This design was run with modified .lib files in place of the original ASAP7 PDK's. Gate delays, capacitances and power were changed (see the excerpt below), so these are not the results of the original ASAP7. The PDK's .lef, .gds and wire RC files are unchanged.

File: src/rtl/name_column_sequencer.sv
// name_column_sequencer
// Walks a stored message one glyph column at a time toward the 8-LED column
// driver, inserting blank gap columns between characters. Glyph bitmaps come
// from an external combinational font ROM addressed by font_char/font_col.
// Optional build macro: SEQ_BITREV_EN -- glyph columns are bit-reversed
// (bit7 = top LED) for boards wired MSB-top; gap columns stay blank.
module name_column_sequencer #(
  parameter int MSG_DEPTH  = 16,
  parameter int GLYPH_COLS = 7,
  parameter int GAP_COLS   = 1
) (
  input  logic                         clk,
  input  logic                         reset,
  input  logic                         wr_en,
  input  logic [$clog2(MSG_DEPTH)-1:0] wr_addr,
  input  logic [4:0]                   wr_char,
  input  logic [$clog2(MSG_DEPTH):0]   msg_len,
  input  logic                         start,
  input  logic                         loop_en,
  input  logic                         stop,
  output logic                         busy,
  output logic [4:0]                   font_char,
  output logic [2:0]                   font_col,
  input  logic [7:0]                   font_data,
  output logic                         col_valid,
  input  logic                         col_ready,
  output logic [7:0]                   col_data,
  output logic                         col_last,
  output logic                         done
);

  localparam int          AW         = $clog2(MSG_DEPTH);
  localparam logic [AW:0] DEPTH_L    = (AW+1)'(MSG_DEPTH);
  localparam logic [AW:0] LEN_ZERO   = (AW+1)'(0);
  localparam logic [AW:0] LEN_ONE    = (AW+1)'(1);
  localparam logic [AW-1:0] IDX_ZERO = AW'(0);
  localparam logic [AW-1:0] IDX_ONE  = AW'(1);
  localparam logic [2:0]  GLYPH_LAST = 3'(GLYPH_COLS - 1);
  localparam logic [2:0]  GAP_LAST   = 3'(GAP_COLS - 1);
  localparam logic        HAS_GAP    = (GAP_COLS > 0);
  // A one-column glyph with no gap is already the last column of its character.
  localparam logic        FIRST_LAST = (GAP_COLS == 0) && (GLYPH_COLS == 1);
  localparam logic [4:0]  LAST_CODE  = 5'd26;

  typedef enum logic [1:0] {
    IDLE  = 2'd0,
    GLYPH = 2'd1,
    GAP   = 2'd2
  } state_t;

  state_t          state_r;
  logic [AW-1:0]   char_idx_r;
  logic [AW:0]     len_r;
  logic            loop_r;
  logic            stop_r;
  logic [4:0]      msg_r [MSG_DEPTH];

  logic            xfer_s;
  logic            last_char_s;
  logic            finish_s;
  logic            boundary_s;
  logic [AW-1:0]   next_idx_s;
  logic [7:0]      glyph_s;

`ifdef SEQ_BITREV_EN
  function automatic logic [7:0] bit_reverse(input logic [7:0] v);
    logic [7:0] r;
    for (int i = 0; i < 8; i++) begin
      r[i] = v[7-i];
    end
    return r;
  endfunction
`endif

  // Character-boundary decode: transfer, end-of-character and next slot index.
  always_comb begin
    xfer_s      = col_valid & col_ready;
    last_char_s = ({1'b0, char_idx_r} == (len_r - LEN_ONE));
    finish_s    = stop_r | stop | (last_char_s & ~loop_r);
    boundary_s  = 1'b0;
    if (last_char_s) begin
      next_idx_s = IDX_ZERO;
    end else begin
      next_idx_s = char_idx_r + IDX_ONE;
    end
    case (state_r)
      GLYPH:   boundary_s = xfer_s & ~HAS_GAP & (font_col == GLYPH_LAST);
      GAP:     boundary_s = xfer_s & (font_col == GAP_LAST);
      default: boundary_s = 1'b0;
    endcase
  end

  // Column pattern: ROM bitmap during glyph columns, blank for gaps and reserved codes.
  always_comb begin
    glyph_s = 8'd0;
    if (font_char > LAST_CODE) begin
      glyph_s = 8'd0;
    end else begin
`ifdef SEQ_BITREV_EN
      glyph_s = bit_reverse(font_data);
`else
      glyph_s = font_data;
`endif
    end
    if (state_r == GLYPH) begin
      col_data = glyph_s;
    end else begin
      col_data = 8'd0;
    end
  end

  // Sequencer FSM, message store and registered handshake/font outputs.
  always_ff @(posedge clk) begin
    if (reset) begin
      state_r    <= IDLE;
      char_idx_r <= IDX_ZERO;
      len_r      <= LEN_ZERO;
      loop_r     <= 1'b0;
      stop_r     <= 1'b0;
      busy       <= 1'b0;
      col_valid  <= 1'b0;
      col_last   <= 1'b0;
      done       <= 1'b0;
      font_char  <= 5'd0;
      font_col   <= 3'd0;
      for (int i = 0; i < MSG_DEPTH; i++) begin
        msg_r[i] <= 5'd0;
      end
    end else begin
      done <= 1'b0;
      // Message content is frozen while a playback is in progress.
      if (wr_en && (state_r == IDLE)) begin
        msg_r[wr_addr] <= wr_char;
      end
      // Stop is only remembered while playing; cleared again at termination.
      if (stop && (state_r != IDLE)) begin
        stop_r <= 1'b1;
      end
      if (state_r == IDLE) begin
        if (start) begin
          if (msg_len == LEN_ZERO) begin
            done <= 1'b1;
          end else begin
            len_r      <= (msg_len > DEPTH_L) ? DEPTH_L : msg_len;
            loop_r     <= loop_en;
            char_idx_r <= IDX_ZERO;
            font_char  <= msg_r[0];
            font_col   <= 3'd0;
            state_r    <= GLYPH;
            busy       <= 1'b1;
            col_valid  <= 1'b1;
            col_last   <= FIRST_LAST;
          end
        end else begin
          state_r <= IDLE;
        end
      end else if (boundary_s) begin
        if (finish_s) begin
          state_r   <= IDLE;
          busy      <= 1'b0;
          col_valid <= 1'b0;
          col_last  <= 1'b0;
          font_char <= 5'd0;
          font_col  <= 3'd0;
          stop_r    <= 1'b0;
          done      <= 1'b1;
        end else begin
          char_idx_r <= next_idx_s;
          font_char  <= msg_r[next_idx_s];
          font_col   <= 3'd0;
          state_r    <= GLYPH;
          col_last   <= FIRST_LAST;
        end
      end else if (xfer_s) begin
        if (state_r == GLYPH) begin
          if (font_col != GLYPH_LAST) begin
            font_col <= font_col + 3'd1;
            col_last <= ~HAS_GAP & ((font_col + 3'd1) == GLYPH_LAST);
          end else begin
            state_r  <= GAP;
            font_col <= 3'd0;
            col_last <= (GAP_LAST == 3'd0);
          end
        end else begin
          font_col <= font_col + 3'd1;
          col_last <= ((font_col + 3'd1) == GAP_LAST);
        end
      end else begin
        state_r <= state_r;
      end
    end
  end

endmodule

File: config.mk
export PLATFORM = asap7
export DESIGN_NAME = name_column_sequencer
export DESIGN_NICKNAME = d
export VERILOG_FILES = /design/src/rtl/name_column_sequencer.sv
export SDC_FILE = /design/constraint.sdc
export NUM_CORES = 1
export LEC_CHECK = 0
export ABC_CLOCK_PERIOD_IN_PS = 306
export BC_NLDM_LIB_FILES = /design/modified/asap7sc7p5t_AO_RVT_FF_nldm_211120.lib /design/modified/asap7sc7p5t_INVBUF_RVT_FF_nldm_220122.lib /design/modified/asap7sc7p5t_OA_RVT_FF_nldm_211120.lib /design/modified/asap7sc7p5t_SIMPLE_RVT_FF_nldm_211120.lib /design/modified/asap7sc7p5t_SEQ_RVT_FF_nldm_220123.lib
export BUFFER_PORTS_ARGS = -buffer_cell BUFx2_ASAP7_75t_R
export CAP_MARGIN = 10
export CORE_UTILIZATION = 58
export CORNER = BC
export DETAILED_ROUTE_END_ITERATION = 12
export GPL_TIMING_DRIVEN = 0
export PLACE_DENSITY = 0.79
export SYNTH_ARGS = -nofsm -noshare
export SYNTH_HDL_FRONTEND = slang
export SYNTH_SLANG_ARGS = --single-unit
File: constraint.sdc
# times in ps, capacitances in fF
create_clock -name clk -period 306 [get_ports clk]
set_input_delay 15.3 -clock clk [delete_from_list [all_inputs] [get_ports clk]]
set_output_delay 15.3 -clock clk [all_outputs]
set_load 5 [all_outputs]
File: asap7_excerpts/config.mk
# From asap7/config.mk (excerpt)
# The design's config.mk overrides what is set with ?=.
export DONT_USE_CELLS          = *x1p*_ASAP7* *xp*_ASAP7*
export DONT_USE_CELLS          += SDF* ICG*
export PLACE_DENSITY ?= 0.60
export MIN_ROUTING_LAYER       ?= M2
export MIN_CLK_ROUTING_LAYER   ?= M4
export MAX_ROUTING_LAYER       ?= M7
File: asap7_excerpts/tech.lef
# From asap7/lef/asap7_tech_1x_201209.lef (excerpt)
LAYER M2
  TYPE ROUTING ;
  DIRECTION HORIZONTAL ;
  WIDTH 0.018 ;
  PITCH 0.045 0.036 ;
END M2
LAYER M3
  TYPE ROUTING ;
  DIRECTION VERTICAL ;
  PITCH 0.036 ;
  WIDTH 0.018 ;
END M3
LAYER M4
  TYPE ROUTING ;
  DIRECTION HORIZONTAL ;
  PITCH 0.048 ;
  WIDTH 0.024 ;
END M4
LAYER M5
  TYPE ROUTING ;
  DIRECTION VERTICAL ;
  PITCH 0.048 ;
  WIDTH 0.024 ;
END M5
LAYER M6
  TYPE ROUTING ;
  DIRECTION HORIZONTAL ;
  PITCH 0.064 ;
  WIDTH 0.032 ;
END M6
LAYER M7
  TYPE ROUTING ;
  DIRECTION VERTICAL ;
  PITCH 0.064 ;
  WIDTH 0.032 ;
  TYPE ROUTING ;
  DIRECTION VERTICAL ;
END M7
# From asap7/lef/asap7sc7p5t_28_R_1x_220121a.lef (excerpt)
SITE asap7sc7p5t
  CLASS CORE ;
  SIZE 0.054 BY 0.270 ;
END asap7sc7p5t
File: asap7_excerpts/setRC.tcl
# From asap7/setRC.tcl (excerpt)
# kohm/um and fF/um, for estimates until the routed wires are extracted.
set_layer_rc -layer M2 -resistance 4.62311E-02 -capacitance 1.84542E-01
set_layer_rc -layer M3 -resistance 3.63251E-02 -capacitance 1.53955E-01
set_layer_rc -layer M4 -resistance 2.03083E-02 -capacitance 1.89434E-01
set_layer_rc -layer M5 -resistance 1.93005E-02 -capacitance 1.71593E-01
set_layer_rc -layer M6 -resistance 1.18619E-02 -capacitance 1.76146E-01
set_layer_rc -layer M7 -resistance 1.25311E-02 -capacitance 1.47030E-01
set_wire_rc -signal -resistance 3.23151E-02 -capacitance 1.73323E-01
set_wire_rc -clock -resistance 5.13971E-02 -capacitance 1.44549E-01
File: asap7_excerpts/modified/cells.lib
/* modified .lib (not the original values) */
/* Excerpt of the modified library that the flow read. It holds, for a selection of cell families,
   the type with the most instances after synthesis of the first run. Some cells of the worst setup
   path after layout of the first run are included. Delay tables are given for some arcs of that
   path, cut to the rows and columns near its slews and loads. Where several tables fit an arc's
   edges, the slowest sets its delay; tables that set no delay on this path are left out. The other
   tables are samples, cut to their first index points. Units and nominal conditions, the same in
   each file, are given once. Everything else is left out. */
/* /design/modified/asap7sc7p5t_AO_RVT_FF_nldm_211120.lib (modified) */
library (asap7sc7p5t_AO_RVT_FF_nldm_211120) {
  delay_model : table_lookup;
  capacitive_load_unit (1,ff);
  leakage_power_unit : "1pW";
  time_unit : "1ps";
  voltage_unit : "1V";
  nom_voltage : 0.77;
  lu_table_template (delay_template_7x7_x1) {
    variable_1 : input_net_transition;
    variable_2 : total_output_net_capacitance;
  }
  cell (AO21x1_ASAP7_75t_R) {
    area : 0.08748;
    leakage_power () {
      value : 41.0076;
    }
    pin (Y) {
      direction : output;
      function : "(A1 * A2) + (B)";
      max_capacitance : 46.08;
    }
    pin (A1) {
      direction : input;
      capacitance : 0.576607;
      rise_capacitance : 0.576607;
      fall_capacitance : 0.568785;
    }
    pin (A2) {
      direction : input;
      capacitance : 0.589781;
      rise_capacitance : 0.589781;
      fall_capacitance : 0.589621;
    }
    pin (B) {
      direction : input;
      capacitance : 0.590051;
      rise_capacitance : 0.582941;
      fall_capacitance : 0.590051;
    }
  }
  cell (AO21x2_ASAP7_75t_R) {
    area : 0.10206;
    pin (Y) {
      direction : output;
      function : "(A1 * A2) + (B)";
      max_capacitance : 92.16;
      timing () {
        related_pin : "A2";
        timing_sense : positive_unate;
        timing_type : combinational;
        cell_fall (delay_template_7x7_x1) {
          index_1 ("40, 80");
          index_2 ("2.88, 5.76, 11.52");
          values ( \
            "21.5907, 24.78, 30.3595", \
            "26.7492, 29.9844, 35.6107" \
          );
        }
      }
    }
    pin (A1) {
      direction : input;
      capacitance : 0.576261;
      rise_capacitance : 0.576261;
      fall_capacitance : 0.570004;
    }
    pin (A2) {
      direction : input;
      capacitance : 0.591069;
      rise_capacitance : 0.590998;
      fall_capacitance : 0.591069;
    }
    pin (B) {
      direction : input;
      capacitance : 0.591304;
      rise_capacitance : 0.584613;
      fall_capacitance : 0.591304;
    }
  }
}
/* /design/modified/asap7sc7p5t_INVBUF_RVT_FF_nldm_220122.lib (modified) */
library (asap7sc7p5t_INVBUF_RVT_FF_nldm_211120) {
  lu_table_template (delay_template_7x7_x1) {
    variable_1 : input_net_transition;
    variable_2 : total_output_net_capacitance;
  }
  cell (BUFx2_ASAP7_75t_R) {
    area : 0.0729;
    leakage_power () {
      value : 47.8382;
    }
    pin (Y) {
      direction : output;
      function : "A";
      max_capacitance : 92.16;
      timing () {
        related_pin : "A";
        timing_sense : positive_unate;
        timing_type : combinational;
        cell_rise (delay_template_7x7_x1) {
          index_1 ("5, 10");
          index_2 ("1.44, 2.88, 5.76");
          values ( \
            "7.57147, 8.93602, 11.3557", \
            "8.48125, 9.84232, 12.2634" \
          );
        }
      }
    }
    pin (A) {
      direction : input;
      capacitance : 0.432782;
      rise_capacitance : 0.432782;
      fall_capacitance : 0.43253;
    }
  }
  cell (INVx1_ASAP7_75t_R) {
    area : 0.04374;
    leakage_power () {
      value : 14.025;
    }
    pin (Y) {
      direction : output;
      function : "!A";
      max_capacitance : 46.08;
      timing () {
        related_pin : "A";
        timing_sense : negative_unate;
        timing_type : combinational;
        cell_rise (delay_template_7x7_x1) {
          index_1 ("5, 10");
          index_2 ("0.72, 1.44");
          values ( \
            "3.86104, 5.32916", \
            "4.9598, 6.57931" \
          );
        }
      }
    }
    pin (A) {
      direction : input;
      capacitance : 0.492276;
      rise_capacitance : 0.492248;
      fall_capacitance : 0.492276;
    }
  }
}
/* /design/modified/asap7sc7p5t_OA_RVT_FF_nldm_211120.lib (modified) */
library (asap7sc7p5t_OA_RVT_FF_nldm_211120) {
  lu_table_template (delay_template_7x7_x1) {
    variable_1 : input_net_transition;
    variable_2 : total_output_net_capacitance;
  }
  power_lut_template (power_template_7x7_x1) {
    variable_1 : input_transition_time;
    variable_2 : total_output_net_capacitance;
  }
  cell (OA211x2_ASAP7_75t_R) {
    area : 0.11664;
    pin (Y) {
      direction : output;
      function : "(A1 * B * C) + (A2 * B * C)";
      max_capacitance : 92.16;
      timing () {
        related_pin : "B";
        timing_sense : positive_unate;
        timing_type : combinational;
        when : "(A1 * A2 * C)";
        cell_fall (delay_template_7x7_x1) {
          index_1 ("5, 10, 20");
          index_2 ("1.44, 2.88, 5.76");
          values ( \
            "14.5754, 16.2164, 18.8231", \
            "15.4781, 17.1172, 19.7298", \
            "17.2609, 18.9023, 21.516" \
          );
        }
      }
    }
    pin (A1) {
      direction : input;
      capacitance : 0.454579;
      rise_capacitance : 0.450777;
      fall_capacitance : 0.454579;
    }
    pin (A2) {
      direction : input;
      capacitance : 0.479152;
      rise_capacitance : 0.478856;
      fall_capacitance : 0.479152;
    }
    pin (B) {
      direction : input;
      capacitance : 0.367094;
      rise_capacitance : 0.367094;
      fall_capacitance : 0.361444;
    }
    pin (C) {
      direction : input;
      capacitance : 0.375699;
      rise_capacitance : 0.375699;
      fall_capacitance : 0.368879;
    }
  }
  cell (OA21x2_ASAP7_75t_R) {
    area : 0.10206;
    leakage_power () {
      value : 41.4375;
    }
    pin (Y) {
      direction : output;
      function : "(A1 * B) + (A2 * B)";
      max_capacitance : 92.16;
      internal_power () {
        related_pin : "B";
        when : "(!A1 * A2)";
        rise_power (power_template_7x7_x1) {
          index_1 ("5, 10");
          index_2 ("1.44, 2.88");
          values ( \
            "0.152559, 0.159619", \
            "0.148413, 0.155005" \
          );
        }
      }
    }
    pin (A1) {
      direction : input;
      capacitance : 0.51942;
      rise_capacitance : 0.512501;
      fall_capacitance : 0.51942;
    }
    pin (A2) {
      direction : input;
      capacitance : 0.544732;
      rise_capacitance : 0.544732;
      fall_capacitance : 0.544674;
    }
    pin (B) {
      direction : input;
      capacitance : 0.53451;
      rise_capacitance : 0.53451;
      fall_capacitance : 0.528572;
    }
  }
}
/* /design/modified/asap7sc7p5t_SIMPLE_RVT_FF_nldm_211120.lib (modified) */
library (asap7sc7p5t_SIMPLE_RVT_FF_nldm_250407) {
  lu_table_template (delay_template_7x7) {
    variable_1 : input_net_transition;
    variable_2 : total_output_net_capacitance;
  }
  power_lut_template (power_template_7x7) {
    variable_1 : input_transition_time;
    variable_2 : total_output_net_capacitance;
  }
  cell (AND2x2_ASAP7_75t_R) {
    area : 0.08748;
    cell_leakage_power : 55.7476;
    leakage_power () {
      value : 55.7476;
    }
    pin (Y) {
      direction : output;
      function : "(A * B)";
      max_capacitance : 92.16;
      internal_power () {
        related_pin : "B";
        rise_power (power_template_7x7) {
          index_1 ("5, 10");
          index_2 ("1.44, 2.88, 5.76");
          values ( \
            "0.363809, 0.375958, 0.387651", \
            "0.358307, 0.368927, 0.381803" \
          );
        }
      }
    }
    pin (A) {
      direction : input;
      capacitance : 0.395869;
      rise_capacitance : 0.395869;
      fall_capacitance : 0.387965;
    }
    pin (B) {
      direction : input;
      capacitance : 0.403908;
      rise_capacitance : 0.403297;
      fall_capacitance : 0.403908;
    }
  }
  cell (AND3x4_ASAP7_75t_R) {
    area : 0.20412;
    pin (Y) {
      direction : output;
      function : "(A * B * C)";
      max_capacitance : 184.32;
      timing () {
        related_pin : "B";
        timing_sense : positive_unate;
        timing_type : combinational;
        cell_fall (delay_template_7x7) {
          index_1 ("20, 40, 80");
          index_2 ("2.88, 5.76");
          values ( \
            "21.8149, 24.1026", \
            "27.3937, 29.7379", \
            "35.4736, 38.0166" \
          );
        }
      }
    }
    pin (A) {
      direction : input;
      capacitance : 0.759682;
      rise_capacitance : 0.758261;
      fall_capacitance : 0.759682;
    }
    pin (B) {
      direction : input;
      capacitance : 0.728497;
      rise_capacitance : 0.728497;
      fall_capacitance : 0.705901;
    }
    pin (C) {
      direction : input;
      capacitance : 0.753333;
      rise_capacitance : 0.753333;
      fall_capacitance : 0.72996;
    }
  }
  cell (NAND2x1_ASAP7_75t_R) {
    area : 0.08748;
    cell_leakage_power : 28.4789;
    leakage_power () {
      value : 28.4789;
    }
    pin (Y) {
      direction : output;
      function : "(!A) + (!B)";
      max_capacitance : 46.08;
      timing () {
        related_pin : "A";
        timing_sense : negative_unate;
        timing_type : combinational;
        cell_rise (delay_template_7x7) {
          index_1 ("5, 10, 20");
          index_2 ("1.44, 2.88");
          values ( \
            "7.90333, 11.0559", \
            "9.24064, 12.4147", \
            "11.8996, 15.1988" \
          );
        }
      }
    }
    pin (A) {
      direction : input;
      capacitance : 1.10056;
      rise_capacitance : 1.10056;
      fall_capacitance : 1.06622;
    }
    pin (B) {
      direction : input;
      capacitance : 1.10216;
      rise_capacitance : 1.10052;
      fall_capacitance : 1.10216;
    }
  }
  cell (NOR2x1_ASAP7_75t_R) {
    area : 0.08748;
    cell_leakage_power : 31.6523;
    leakage_power () {
      value : 31.6523;
    }
    pin (Y) {
      direction : output;
      function : "(!A * !B)";
      max_capacitance : 46.08;
      timing () {
        related_pin : "A";
        timing_sense : negative_unate;
        timing_type : combinational;
        cell_rise (delay_template_7x7) {
          index_1 ("5, 10, 20");
          index_2 ("0.72, 1.44, 2.88");
          values ( \
            "4.32459, 5.52863, 7.88357", \
            "5.10138, 6.34385, 8.71057", \
            "6.10214, 7.5835, 10.2133" \
          );
        }
      }
    }
    pin (A) {
      direction : input;
      capacitance : 0.947813;
      rise_capacitance : 0.915893;
      fall_capacitance : 0.947813;
    }
    pin (B) {
      direction : input;
      capacitance : 0.960645;
      rise_capacitance : 0.960645;
      fall_capacitance : 0.95894;
    }
  }
  cell (OR3x1_ASAP7_75t_R) {
    area : 0.08748;
    cell_leakage_power : 46.5963;
    leakage_power () {
      value : 46.5963;
    }
    pin (Y) {
      direction : output;
      function : "(A) + (B) + (C)";
      max_capacitance : 46.08;
      timing () {
        related_pin : "A";
        timing_sense : positive_unate;
        timing_type : combinational;
        cell_rise (delay_template_7x7) {
          index_1 ("5, 10, 20");
          index_2 ("0.72, 1.44");
          values ( \
            "5.29233, 6.39503", \
            "6.03787, 7.14196", \
            "7.05621, 8.1762" \
          );
        }
      }
    }
    pin (A) {
      direction : input;
      capacitance : 0.62101;
      rise_capacitance : 0.62101;
      fall_capacitance : 0.619844;
    }
    pin (B) {
      direction : input;
      capacitance : 0.582528;
      rise_capacitance : 0.571387;
      fall_capacitance : 0.582528;
    }
    pin (C) {
      direction : input;
      capacitance : 0.613955;
      rise_capacitance : 0.601505;
      fall_capacitance : 0.613955;
    }
  }
  cell (XNOR2x2_ASAP7_75t_R) {
    area : 0.16038;
    cell_leakage_power : 63.2897;
    leakage_power () {
      value : 63.2897;
    }
    pin (Y) {
      direction : output;
      function : "(A * B) + (!A * !B)";
      max_capacitance : 92.16;
      timing () {
        related_pin : "A";
        timing_sense : non_unate;
        timing_type : combinational;
        cell_rise (delay_template_7x7) {
          index_1 ("5, 10, 20");
          index_2 ("1.44, 2.88, 5.76");
          values ( \
            "15.9662, 17.7121, 20.8466", \
            "16.8558, 18.6059, 21.7373", \
            "18.4129, 20.1608, 23.3002" \
          );
        }
      }
    }
    pin (A) {
      direction : input;
      capacitance : 0.779213;
      rise_capacitance : 0.774598;
      fall_capacitance : 0.779213;
    }
    pin (B) {
      direction : input;
      capacitance : 0.730325;
      rise_capacitance : 0.730325;
      fall_capacitance : 0.661116;
    }
  }
}
/* /design/modified/asap7sc7p5t_SEQ_RVT_FF_nldm_220123.lib (modified) */
library (asap7sc7p5t_SEQ_RVT_FF_nldm_220123) {
  lu_table_template (delay_template_7x7) {
    variable_1 : input_net_transition;
    variable_2 : total_output_net_capacitance;
  }
  power_lut_template (passive_power_template_7x1) {
    variable_1 : input_transition_time;
  }
  cell (DFFHQNx1_ASAP7_75t_R) {
    area : 0.2916;
    leakage_power () {
      value : 76.856;
    }
    pin (QN) {
      direction : output;
      function : "IQN";
      max_capacitance : 46.08;
      timing () {
        related_pin : "CLK";
        timing_sense : non_unate;
        timing_type : rising_edge;
        cell_fall (delay_template_7x7) {
          index_1 ("5, 10, 20, 40");
          index_2 ("1.44, 2.88, 5.76");
          values ( \
            "31.4943, 36.5776, 44.3744", \
            "32.839, 37.9236, 45.7195", \
            "35.2291, 40.3083, 48.1068", \
            "38.6798, 43.7578, 51.5561" \
          );
        }
      }
    }
    pin (CLK) {
      direction : input;
      capacitance : 0.375847;
      rise_capacitance : 0.372563;
      fall_capacitance : 0.375847;
      internal_power () {
        when : "(!D * !QN)";
        fall_power (passive_power_template_7x1) {
          index_1 ("5, 10");
          values ( \
            "0.620447, 0.615439" \
          );
        }
      }
    }
    pin (D) {
      direction : input;
      capacitance : 0.447372;
      rise_capacitance : 0.447372;
      fall_capacitance : 0.445864;
    }
    ff (IQN,IQNN) {
      clocked_on : "CLK";
      next_state : "!D";
    }
  }
}
# results with the modified .lib
### Cells and area after synthesis of the first run, for the excerpt's cell types

Cells by type
* DFFHQNx1: count 104, area 30.326 µm²
* OA21x2: count 81, area 8.267 µm²
* BUFx2: count 51, area 3.718 µm²
* INVx1: count 46, area 2.012 µm²
* AND2x2: count 44, area 3.849 µm²
* AO21x1: count 39, area 3.412 µm²
* OR3x1: count 29, area 2.537 µm²
* NAND2x1: count 25, area 2.187 µm²
* OA211x2: count 18, area 2.100 µm²
* NOR2x1: count 10, area 0.875 µm²
* XNOR2x2: count 6, area 0.962 µm²
* AND3x4: count 1, area 0.204 µm²
* AO21x2: count 1, area 0.102 µm²
* types not in the excerpt (26): count 166, area 20.689 µm²
* total: count 621, area 81.240 µm²

### Cell delays on the worst setup path of the routed design of the first run

Loads are pin plus wire capacitance. Wire resistance can move a delay away from a plain table lookup.

* path kind: flip-flop to flip-flop
* clock arrival at the launching flip-flop: 26.6 ps

Arc by arc
* DFFHQNx1: pins CLK to QN, transitions rise to fall, input wire delay 0.0 ps, input slew 10.7 ps, fanout 4, load 4.06 fF, cell delay 41.0 ps
* AND3x4: pins B to Y, transitions fall to fall, input wire delay 0.4 ps, input slew 28.0 ps, fanout 3, load 2.99 fF, cell delay 24.1 ps
* NAND2x1: pins A to Y, transitions fall to rise, input wire delay 0.2 ps, input slew 8.2 ps, fanout 2, load 1.77 fF, cell delay 9.5 ps
* AOI221x1: pins A1 to Y, transitions rise to fall, input wire delay 0.1 ps, input slew 12.8 ps, fanout 8, load 7.33 fF, cell delay 31.0 ps
* AO21x2: pins A2 to Y, transitions fall to fall, input wire delay 0.9 ps, input slew 60.0 ps, fanout 6, load 6.09 fF, cell delay 26.8 ps
* AO221x2: pins A2 to Y, transitions fall to fall, input wire delay 1.7 ps, input slew 17.6 ps, fanout 1, load 0.42 fF, cell delay 19.8 ps
* OA211x2: pins B to Y, transitions fall to fall, input wire delay 0.0 ps, input slew 5.8 ps, fanout 1, load 1.73 fF, cell delay 15.0 ps
* AOI211x1: pins B to Y, transitions fall to rise, input wire delay 0.3 ps, input slew 6.9 ps, fanout 1, load 0.56 fF, cell delay 7.0 ps
* OA211x2: pins A1 to Y, transitions rise to rise, input wire delay 0.0 ps, input slew 9.6 ps, fanout 1, load 0.48 fF, cell delay 10.7 ps
* BUFx2: pins A to Y, transitions rise to rise, input wire delay 0.0 ps, input slew 4.1 ps, fanout 1, load 0.48 fF, cell delay 6.5 ps

* data arrival time: 221.6 ps
* required time: 325.4 ps
* slack: 103.8 ps

# results with the modified .lib
==> summary.txt, run 1 <==
Yosys
  • Synth Cell Area: 81.2 sq um
  • Synth Instances: 621
  • Area contributors post-synth: DFFHQNx1, OA21x2, OAI21x1
  • Yosys top cell by area: DFFHQNx1
  • Synthesized Nets: 650
  • Register area share after synthesis: 37.3%
  • Yosys reg bits: 104
  • Async SR Flop Fraction: 0%
  • Share of the synthesized area in the top cell type: 37.3%
  • Warnings from Yosys: 1
  • Most used flip-flop cell after synthesis: DFFHQNx1
  • Top cells by count, synth: DFFHQNx1, OA21x2, OAI21x1
  • Yosys cell types: 39
  • Most common cell in the netlist: DFFHQNx1
  • Syn_area_per_cell: 0.131 sq um

Power
  • Power per Cell Area: 13100 nW/um^2
  • Max VDD drop: 4.92 mV
  • Pleak: 29.0 nW

Global routing
  • Vias in the first global route: 5395
  • First-pass GRT wire length: 2820 um
  • Largest net degree at the start of global routing: 17
  • GRT Residual Overflow: 0
  • GRT Total Usage: 11.6%

Cells and area
  • Diodes inserted: 0
  • Share of cells above drive strength 1: 44.1%
  • Final #Nets: 706
  • FILL cells: 704
  • Layout area overhead: 9.58%

Clock network
  • # Post-CTS Setup Buffers: 0
  • Number of CTS-inserted buffers: 9
  • CTS Root Cell: BUFx4
  • Reg clk slew, reported paths: 12 ps
  • Max Root-Sink Buffers: 2
  • Clock Latency Late Sink: 28 ps
  • CTS tree: built
  • Clk sinks: 104
  • H-tree Lvls: 3

Floorplan
  • # rows: 43
  • Top Ports: 49
  • Die area: 191 sq um
  • Total core area: 137 sq um
  • Starting Density: 59.4%
  • Die Wd: 13.8 um
  • Die Y: 13.8 um

Routing
  • M2 WL: 679 um
  • Via count: 5989
  • WL per Instance: 2.33 um
  • Pre-antenna DRT Iters: 4
  • M4 wire length: 183 um
  • Detailed-route DRC error count: 0
  • Routed wire length: 1790 um
  • Wire length on M3: 897 um
  • Final ANT Viol Nets: 0
  • DRT iter0 DRCs: 130
  • Drt via density: 7.80

Timing
  • Fin Hold WS: 1.96 ps
  • Period utilization: 66.1%
  • Clock period minus worst slack: 202 ps
  • Slew Limit Fails: 0
  • Slew @ Worst Pin: 66.4 ps
  • Setup TNS: 0 ps
  • Final Hold Fails: 0
  • Final setup fails: 0
  • Final Skew: 2.75 ps
  • Max Clk Rate: 4940 MHz
  • RSZ-0062 raised after global routing: false
  • Relative slew slack: 79.2%

Placement
  • Port bufs: 40
  • DP HPWL: 1370 um
  • Final Wtd Congestion: 0.607

Worst setup path
  • WP data required: 325 ps
  • RR Endpoint: font_char[4]$_SDFFE_PP0P_
  • Reg-to-reg slack, setup: 104 ps
  • CP startpoint kind: flip-flop
  • Critical Path End Type: flip-flop
  • Data arrival, critical path: 222 ps
  • Critical path fanouts, max: 8
  • WS Path Type: flip-flop to flip-flop
  • Worst R2R Path Depth: 9
  • R2R Path Start: len_r[1]$_SDFFE_PP0P_

Job
  • Max-cap violation count: 0

Hold path
  • Hold Crit Start: wr_char[1]
  • Hold Path Depth: 3
  • HP Class: input port to flip-flop
  • Hold endpoint: msg_r[10][1]$_SDFFCE_PN0P_

Status
  • Status: complete, no violations
[area by class of cell]
type | instances | area [sq um] | area share (%)
clock buffers | 13 | 1.52 | 1.70
flip-flops and latches | 104 | 30.3 | 34.1
inverters | 46 | 2.01 | 2.26
clock inverters | 3 | 0.481 | 0.540
multi-input cells | 416 | 44.7 | 50.2
well taps | 86 | 2.51 | 2.82
plain buffers | 55 | 4.18 | 4.70
repair buffers | 45 | 3.28 | 3.68
[cell families after synthesis]
kind of cell	synth area share (%)
simple gates	16.8
buf+inv	7.63
flops	37.3
xor+xnor	1.99
compound gates	36.3
[where the power goes]
group | internal, mW | total, mW | switching, mW
Combinational | 0.168 | 0.405 | 0.237
Clock | 0.114 | 0.253 | 0.139
Sequential | 0.484 | 0.505 | 0.0202
Total | 0.767 | 1.16 | 0.396
[routing by layer]
metal,track usage (%),up-vias,share of wire [%]
M1,-,2292,-
M2,26.7,3274,38
M3,23.9,393,50
M4,3.17,28,10
M5,2.37,2,1.7
M6,0,0,0.056
M7,0,-,0
[registers in the layout, summed over array words and instances, names as in the netlist]
name	cells
char_idx_r	4
col_last	1
col_valid	1
done	1
font_char	5
font_col	3
len_r	5
loop_r	1
msg_r	80
state_r	2
stop_r	1
[worst max path at each step]
stage | startpoint | to
finish | len_r[1]$_SDFFE_PP0P_ | font_char[4]$_SDFFE_PP0P_
global route | len_r[1]$_SDFFE_PP0P_ | font_char[0]$_SDFFE_PP0P_
floorplan | len_r[1]$_SDFFE_PP0P_ | font_char[4]$_SDFFE_PP0P_
CTS | len_r[1]$_SDFFE_PP0P_ | font_char[4]$_SDFFE_PP0P_
detailed placement | len_r[1]$_SDFFE_PP0P_ | font_char[4]$_SDFFE_PP0P_
global placement | len_r[1]$_SDFFE_PP0P_ | font_char[4]$_SDFFE_PP0P_
[cells in the final DEF (no fill, tap or decap), types with 4 or more instances in the layout]
cell type and instances:
AND2x2 44, AND3x1 17, AO21x1 39, AO221x1 7, AO221x2 9, AOI211x1 4, AOI21x1 8, BUFx2 97
BUFx4 9, DFFHQNx1 104, INVx1 46, NAND2x1 25, NOR2x1 10, OA211x2 18, OA21x2 81, OA22x2 5
OAI21x1 66, OAI22x1 5, OR2x2 10, OR3x1 29, OR4x1 5, XNOR2x2 6
[per-stage QoR]
stage               setup slack (ps)  instances  util (%)  total power, mW  area (sq um)
global placement                 104        747      63.4            0.913          86.7
floorplan                        119        621         -            0.846          81.2
finish                           104        768      65.1             1.16          89.0
CTS                              105        768      65.1             1.16          89.0
global route                    96.8        768      65.1             1.19          89.0
detailed placement               103        747      63.4            0.918          86.7
[worst max-delay path: stages, from the launching register on]
cell	delay, ps
DFFHQNx1	41
AND3x4	24
NAND2x1	9
AOI221x1	31
AO21x2	27
AO221x2	20
OA211x2	15
AOI211x1	7
OA211x2	11
BUFx2	7
[timing repair]
action	4_1_cts	5_1_grt
hold buffers	5	0
hold endpoints to repair	30	0
gates resized for setup	0	0
Power figures use the tool's default switching activity.
==> inputs of run 2 (changes only) <==
- ABC_AREA: default -> 1
- ABC_CLOCK_PERIOD_IN_PS: 306 -> 207
- clock period: 306 -> 207 ps (I/O delays scaled with it)
# results with the modified .lib
==> run 2 against run 1 <==
Largest cell class unchanged; flip-flop and latch count stayed put; sequential power is 43% higher; hold slack worse by 1.1 ps; sequential share of layout area is 0.54 points lower.
==> summary.txt, run 2 <==
Cells and area
  • Final instance area: 90.5 sq um (+1.6%)
  • Final std cells w/o fill: 835 (+8.7%)
  • FILL cells: 707 (+0.43%)
  • Diodes inserted: 0 (unchanged)
  • Max reg flops: 80 (unchanged)
  • Most frequent cells in the layout: INVx1, DFFHQNx1, BUFx2, AO22x1, NOR2x1
  • Top Registers: msg_r x80, font_char x5, len_r x5
  • Final #Nets: 773 (+9.5%)
  • Commonest non-fill, non-tap cell in the layout: INVx1
  • Biggest register: msg_r
  • Share of cells above drive strength 1: 24.0% (-20 points)
  • Layout area overhead: 10.5%

Hold path
  • HP Class: input port to flip-flop

Yosys
  • Most common cell in the netlist: INVx1
  • Register area share after synthesis: 37.1% (-0.28 points)
  • Async SR Flop Fraction: 0% (unchanged)
  • Yosys top cell by area: DFFHQNx1
  • Most used flip-flop cell after synthesis: DFFHQNx1
  • Top cells by count, synth: INVx1, DFFHQNx1, AO22x1
  • Synth Instances: 676 (+8.9%)
  • Yosys reg bits: 104 (unchanged)
  • Syn_area_per_cell: 0.121 sq um (-7.4%)
  • Area contributors post-synth: DFFHQNx1, AO22x1, OAI21x1
  • Yosys cell types: 34 (-13%)
  • Share of the synthesized area in the top cell type: 37.1% (-0.28 points)
  • Synth Cell Area: 81.9 sq um (+0.75%)
  • Synthesized Nets: 705 (+8.5%)
  • Warnings from Yosys: 1 (unchanged)

Global routing
  • M4 GRT Util: 3.16% (-0.015 points)
  • GRT Residual Overflow: 0 (unchanged)
  • Vias in the first global route: 5379 (-0.30%)
  • M2 GRT Util: 26.8% (+0.098 points)
  • GRT Total Usage: 11.3% (-0.29 points)
  • First-pass GRT wire length: 2760 um (-2.0%)
  • GR Layer Usage M3: 22.6% (-1.4 points)
  • GR peak layer: M2
  • Largest net degree at the start of global routing: 17 (unchanged)

Floorplan
  • Die area: 193 sq um (+0.64%)
  • Total core area: 137 sq um (+0.46%)
  • Starting Density: 59.6% (+0.17 points)
  • Die Wd: 13.9 um (+0.32%)
  • Top Ports: 49 (unchanged)
  • Die Y: 13.9 um (+0.32%)
  • # rows: 43 (unchanged)

Placement
  • Port bufs: 41 (+2.5%)
  • Final Wtd Congestion: 0.620 (+2.2%)
  • Post-DP Area: 87.3 sq um (+0.79%)
  • Inst Count DP: 803 (+7.5%)
  • DP HPWL: 1320 um (-3.5%)

Power
  • Max VDD drop: 6.12 mV (+24%)
  • Power per Cell Area: 17100 nW/um^2 (+31%)
  • Pleak: 28.7 nW (-1.0%)
  • Power Total: 1.55 mW (+33%)

Clock network
  • Clk sinks: 104 (unchanged)
  • Number of CTS-inserted buffers: 9 (unchanged)
  • CTS tree: built
  • H-tree Lvls: 3 (unchanged)
  • Clock Latency Late Sink: 28 ps (about the same)
  • CTS Root Cell: BUFx4
  • Reg clk slew, reported paths: 12 ps (about the same)
  • Max Root-Sink Buffers: 2 (unchanged)
  • Post_cts resized: 0 (unchanged)

Worst setup path
  • Crit path depth: 13 (+4)
  • WP data required: 227 ps (-98 ps)
  • Cell repeated most along the worst path: OAI21x1
  • Worst R2R Path Depth: 13 (+4)
  • Data arrival, critical path: 202 ps (-20 ps)
  • Worst setup startpoint: len_r[1]$_SDFFE_PP0P_
  • CP peak stage delay: 43 ps (+2 ps)
  • Reg-to-reg slack, setup: 26 ps (-78 ps)
  • RR Endpoint: font_char[0]$_SDFFE_PP0P_
  • Critical path fanouts, max: 10 (+2)
  • CP Cell Sequence: NAND2x2 -> OR2x2 -> NAND2x1 -> XNOR2x1 -> OAI21x1 -> INVx4 -> BUFx4f -> AO21x1 -> OAI21x1 -> NOR2x1 -> NOR2x1 -> OAI21x1 -> INVx2
  • Worst path bufs/invs: 3 (+2)
  • CP top delay family: flip-flops
  • CP Capture Point: font_char[0]$_SDFFE_PP0P_
  • Critical Path End Type: flip-flop
  • R2R Path Start: len_r[1]$_SDFFE_PP0P_
  • WS Path Type: flip-flop to flip-flop
  • CP startpoint kind: flip-flop
  • Crit-path slowest cell: DFFHQNx1

Timing
  • Final Hold Fails: 0 (unchanged)
  • Final Skew: 2.77 ps (+0.0126 ps)
  • Relative slew slack: 88.4% (+9.2 points)
  • Slew @ Worst Pin: 37.0 ps (-29.4 ps)
  • Final setup fails: 0 (unchanged)
  • Max Clk Rate: 5520 MHz (+12%)
  • Period utilization: 87.6% (+21 points)
  • RSZ-0062 raised after global routing: false
  • Slew Limit Fails: 0 (unchanged)
  • Setup TNS: 0 ps (unchanged)
  • Fin Hold WS: 0.856 ps (-1.10 ps)
  • Clock period minus worst slack: 181 ps (-21.0 ps)

Routing
  • Wire length on M3: 849 um (-5.4%)
  • Final ANT Viol Nets: 0 (unchanged)
  • WL per Instance: 2.10 um (-9.8%)
  • M2 WL: 676 um (-0.44%)
  • Detailed-route DRC error count: 0 (unchanged)
  • DRT iter0 DRCs: 102 (-22%)
  • Routed wire length: 1760 um (-1.9%)
  • M4 wire length: 190 um (+3.8%)
  • Drt via density: 7.16 (-8.2%)
  • Pre-antenna DRT Iters: 4 (unchanged)
  • Via count: 5977 (-0.20%)

Job
  • Max-cap violation count: 0 (unchanged)

Status
  • Status: complete, no violations
run 2: cell types whose count changed after synthesis, sizes merged, moves of 14 or more:
cell	delta
AO221	-16
OR3	-29
NOR2	+71
AND2	-37
BUF	-14
AO22	+85
AO21	-16
OA21	-58
INV	+106
run 2: worst min path at each step:
stage / startpoint / endpoint / slack [ps] / cells past startpoint
floorplan: msg_len[2] / len_r[2]$_SDFFE_PP0P_ / 18 / 3
global placement: wr_char[3] / msg_r[10][3]$_SDFFCE_PN0P_ / 24 / 2
detailed placement: wr_char[3] / msg_r[9][3]$_SDFFCE_PN0P_ / 24 / 2
CTS: wr_char[4] / msg_r[1][4]$_SDFFCE_PN0P_ / 0.07 / 3
global route: wr_char[2] / msg_r[9][2]$_SDFFCE_PN0P_ / 0.2 / 3
finish: wr_char[2] / msg_r[9][2]$_SDFFCE_PN0P_ / 0.9 / 3
run 2: metrics by stage:
| stage | worst slack, ps | utilization, % |
|---|---|---|
| finish | 25.7 | 65.9 |
| CTS | 29.4 | 65.7 |
| detailed placement | 25.6 | 63.6 |
| global route | 20.1 | 65.9 |
| floorplan | 42.4 | - |
| global placement | 26.9 | 63.6 |
run 2: final cells by class:
class                      count  area [sq um]  share of cell area (%)
multi-input combinational    379          40.9                    45.2
sequential                   104          30.3                    33.5
inverter                     152          6.97                    7.70
timing repair buffer          57          4.16                    4.59
buffer                        41          3.70                    4.09
tap                           86          2.51                    2.77
clock buffer                  13          1.69                    1.87
clock inverter                 3         0.248                   0.274
run 2: worst reg2reg max path: cells and delay by family (launching register included):
family,cells,stage delay (ps)
simple gates,5,43
xor+xnor,1,17
buf+inv,3,30
flops,1,43
compound gates,4,43
run 2: cells by family after synthesis:
group / after synthesis / share of synthesized area (%)
compound gates: 218 / 31.4
xor+xnor: 4 / 0.802
buf+inv: 193 / 13.0
flops: 104 / 37.1
simple gates: 157 / 17.7
run 2: per-layer routing:
metal	share of wire (%)	up-vias
M2	38	3198
M7	0	-
M4	11	45
M3	48	390
M5	2.3	0
M6	0	0
M1	-	2344
run 2: where the power goes:
group	leakage (nW)	total [mW]	internal (mW)	switching, mW
clock	0.854	0.400	0.198	0.202
sequential	8.73	0.724	0.702	0.0220
combinational	19.2	0.424	0.159	0.265
run 2: timing repair:
item / CTS / global route
endpoints found under the hold margin: 37 / 6
setup buffers: 0 / 0
hold buffers: 12 / 4
==> inputs of run 3 (changes only) <==
- BUFFER_PORTS_ARGS: -buffer_cell BUFx2_ASAP7_75t_R -> default
- DONT_BUFFER_PORTS: default -> 1
- PLACE_DENSITY: 0.79 -> 0.76
# results with the modified .lib
==> run 3 against run 2 <==
Via count is 2.4% lower; die area stayed put; clock power is 6.5% lower; total power is 3.4% lower; count of clock-buffer cells in the layout is 1 lower; clock skew is 0.66 ps lower; final cell count is 4.4% lower; critical path type unchanged; highest routed layer unchanged.
==> summary.txt, run 3 (synthesized netlist as in run 2, its figures left out) <==
Status
  • Status: complete, no violations

Routing
  • WL per Instance: 2.19 um (+4.0%)
  • Detailed-route DRC error count: 0 (unchanged)
  • M2 WL: 691 um (+2.2%)
  • Wire length on M3: 839 um (-1.2%)
  • DRT iter0 DRCs: 92 (-9.8%)
  • Pre-antenna DRT Iters: 4 (unchanged)
  • Via count: 5835 (-2.4%)
  • Routed wire length: 1750 um (-0.63%)
  • Final ANT Viol Nets: 0 (unchanged)
  • Drt via density: 7.31 (+2.2%)
  • M4 wire length: 174 um (-8.4%)

Floorplan
  • Die area: 193 sq um (unchanged)
  • Die Y: 13.9 um (unchanged)
  • Die Wd: 13.9 um (unchanged)
  • Top Ports: 49 (unchanged)
  • # rows: 43 (unchanged)
  • Total core area: 137 sq um (unchanged)
  • Starting Density: 59.6% (unchanged)

Clock network
  • Clk sinks: 104 (unchanged)
  • Max Root-Sink Buffers: 2 (unchanged)
  • Reg clk slew, reported paths: 12 ps (about the same)
  • Number of CTS-inserted buffers: 9 (unchanged)
  • # Post-CTS Setup Buffers: 0 (unchanged)
  • CTS tree: built
  • Clock Latency Late Sink: 27 ps (about the same)
  • CTS Root Cell: BUFx4
  • H-tree Lvls: 3 (unchanged)
  • Post_cts resized: 0 (unchanged)

Power
  • Combinational power share: 26.5% (-0.9 points)
  • Max VDD drop: 5.94 mV (-3.0%)
  • Sw frac: 31.7% (+0.083 points)
  • Pleak: 27.7 nW (-3.8%)
  • Internal: 1.02 mW (-3.6%)
  • Power per Cell Area: 17000 nW/um^2 (-0.37%)
  • Sequential share of power: 48.4% (+1.6 points)
  • Part of the power in the clock network: 25.0% (-0.8 points)
  • Switching power: 0.473 mW (-3.2%)

Worst setup path
  • CP Capture Point: font_char[1]$_SDFFE_PP0P_
  • WS Path Type: flip-flop to flip-flop
  • RR Endpoint: font_char[1]$_SDFFE_PP0P_
  • CP Cell Sequence: NAND2x2 -> OR2x2 -> NAND2x1 -> XNOR2x1 -> OAI21x1 -> INVx4 -> BUFx6f -> AO21x1 -> OAI21x1 -> OAI21x1 -> OAI21x1 -> OAI21x1 -> INVx2
  • Data arrival, critical path: 201 ps (about the same)
  • Worst setup startpoint: len_r[1]$_SDFFE_PP0P_
  • Reg-to-reg slack, setup: 27 ps (about the same)
  • Critical Path End Type: flip-flop
  • CP peak stage delay: 43 ps (about the same)
  • R2R Path Start: len_r[1]$_SDFFE_PP0P_
  • Crit-path slowest cell: DFFHQNx1
  • WP data required: 228 ps (about the same)
  • Worst R2R Path Depth: 13 (unchanged)
  • Critical path fanouts, max: 10 (unchanged)
  • Cell repeated most along the worst path: OAI21x1
  • CP startpoint kind: flip-flop

Cells and area
  • Diodes inserted: 0 (unchanged)
  • Biggest register: msg_r
  • Commonest non-fill, non-tap cell in the layout: INVx1
  • Layout area overhead: 7.11%
  • Most frequent cells in the layout: INVx1, DFFHQNx1, AO22x1, NOR2x1, OAI21x1
  • Top Registers: msg_r x80, font_char x5, len_r x5
  • Final #Nets: 738 (-4.5%)
  • Share of cells above drive strength 1: 20.1% (-3.9 points)
  • Max reg flops: 80 (unchanged)

Timing
  • Max Clk Rate: 5550 MHz (+0.63%)
  • Period utilization: 87.0% (-0.55 points)
  • RSZ-0062 raised after global routing: false
  • Fin Hold WS: 0.213 ps (-0.643 ps)
  • Slew Limit Fails: 0 (unchanged)
  • Final Hold Fails: 0 (unchanged)
  • Clock period minus worst slack: 180 ps (-1.14 ps)
  • Setup TNS: 0 ps (unchanged)
  • Final setup fails: 0 (unchanged)
  • Relative slew slack: 87.9% (-0.59 points)
  • Slew @ Worst Pin: 38.9 ps (+1.88 ps)
  • Final Skew: 2.11 ps (-0.660 ps)
  • Fin worst setup slack: 26.9 ps (+1.14 ps)

Global routing
  • Largest net degree at the start of global routing: 16 (-1)
  • Vias in the first global route: 5229 (-2.8%)
  • First-pass GRT wire length: 2690 um (-2.7%)
  • GRT Residual Overflow: 0 (unchanged)
  • GRT Total Usage: 11.2% (-0.12 points)

Job
  • Max-cap violation count: 0 (unchanged)

Hold path
  • HP Class: input port to flip-flop

Placement
  • Port bufs: 0 (-100%)
  • DP HPWL: 1290 um (-1.8%)
  • Final Wtd Congestion: 0.606 (-2.3%)
  • Worst slack, placed: 24.9 ps (-0.693 ps)
run 3: power groups by stage:
stage,clock (mW),sequential [mW],combinational (mW)
2_1_floorplan,0,0.740,0.341
3_3_place_gp,0,0.742,0.379
3_5_place_dp,0,0.743,0.383
4_1_cts,0.375,0.724,0.394
5_1_grt,0.395,0.725,0.415
6_report,0.374,0.724,0.397
run 3: cell type report:
| type | instances | area, sq um |
|---|---|---|
| inverters | 152 | 6.97 |
| repair buffers | 22 | 1.60 |
| clock buffers | 12 | 1.56 |
| well taps | 86 | 2.51 |
| fillers | 744 | 49.6 |
| plain buffers | 41 | 3.70 |
| clock inverters | 2 | 0.146 |
| flip-flops and latches | 104 | 30.3 |
| multi-input cells | 379 | 40.9 |
run 3: metrics by stage:
step                std cells  util [%]  power [mW]  area, sq um
finish                    798      63.9        1.49         87.7
global route              798      63.9        1.54         87.7
CTS                       795      63.7        1.49         87.5
detailed placement        762      61.4        1.13         84.4
global placement          762      61.4        1.12         84.4
floorplan                 676         -        1.08         81.9
run 3: worst max-delay path: cells and delay by family (launching register included):
kind | cells | cell delay, ps
buf+inv | 3 | 26
compound gates | 6 | 52
simple gates | 3 | 30
xor+xnor | 1 | 16
flops | 1 | 43
run 3: layer usage:
| metal | GRT usage, % | share of wire [%] | vias up |
|---|---|---|---|
| M1 | - | - | 2272 |
| M2 | 26.3 | 40 | 3170 |
| M3 | 22.3 | 48 | 353 |
| M4 | 3.73 | 10 | 40 |
| M5 | 2.18 | 2.3 | 0 |
| M6 | 0 | 0 | 0 |
| M7 | 0 | 0 | - |
run 3: how the worst min path moves through the flow:
stage	startpoint	to	slack (ps)	cells after the start
5_1_grt	msg_len[4]	len_r[1]$_SDFFE_PP0P_	0.2	3
2_1_floorplan	msg_len[2]	len_r[2]$_SDFFE_PP0P_	18	3
6_report	wr_addr[0]	msg_r[7][0]$_SDFFCE_PN0P_	0.2	2
3_5_place_dp	msg_len[2]	len_r[2]$_SDFFE_PP0P_	19	3
4_1_cts	msg_len[1]	len_r[1]$_SDFFE_PP0P_	0.2	3
3_3_place_gp	msg_len[2]	len_r[2]$_SDFFE_PP0P_	19	3
run 3: repair_timing:
action / 4_1_cts / 5_1_grt
endpoints found under the hold margin: 41 / 5
hold buffers: 19 / 3
endpoints found under the setup margin: 0 / 0
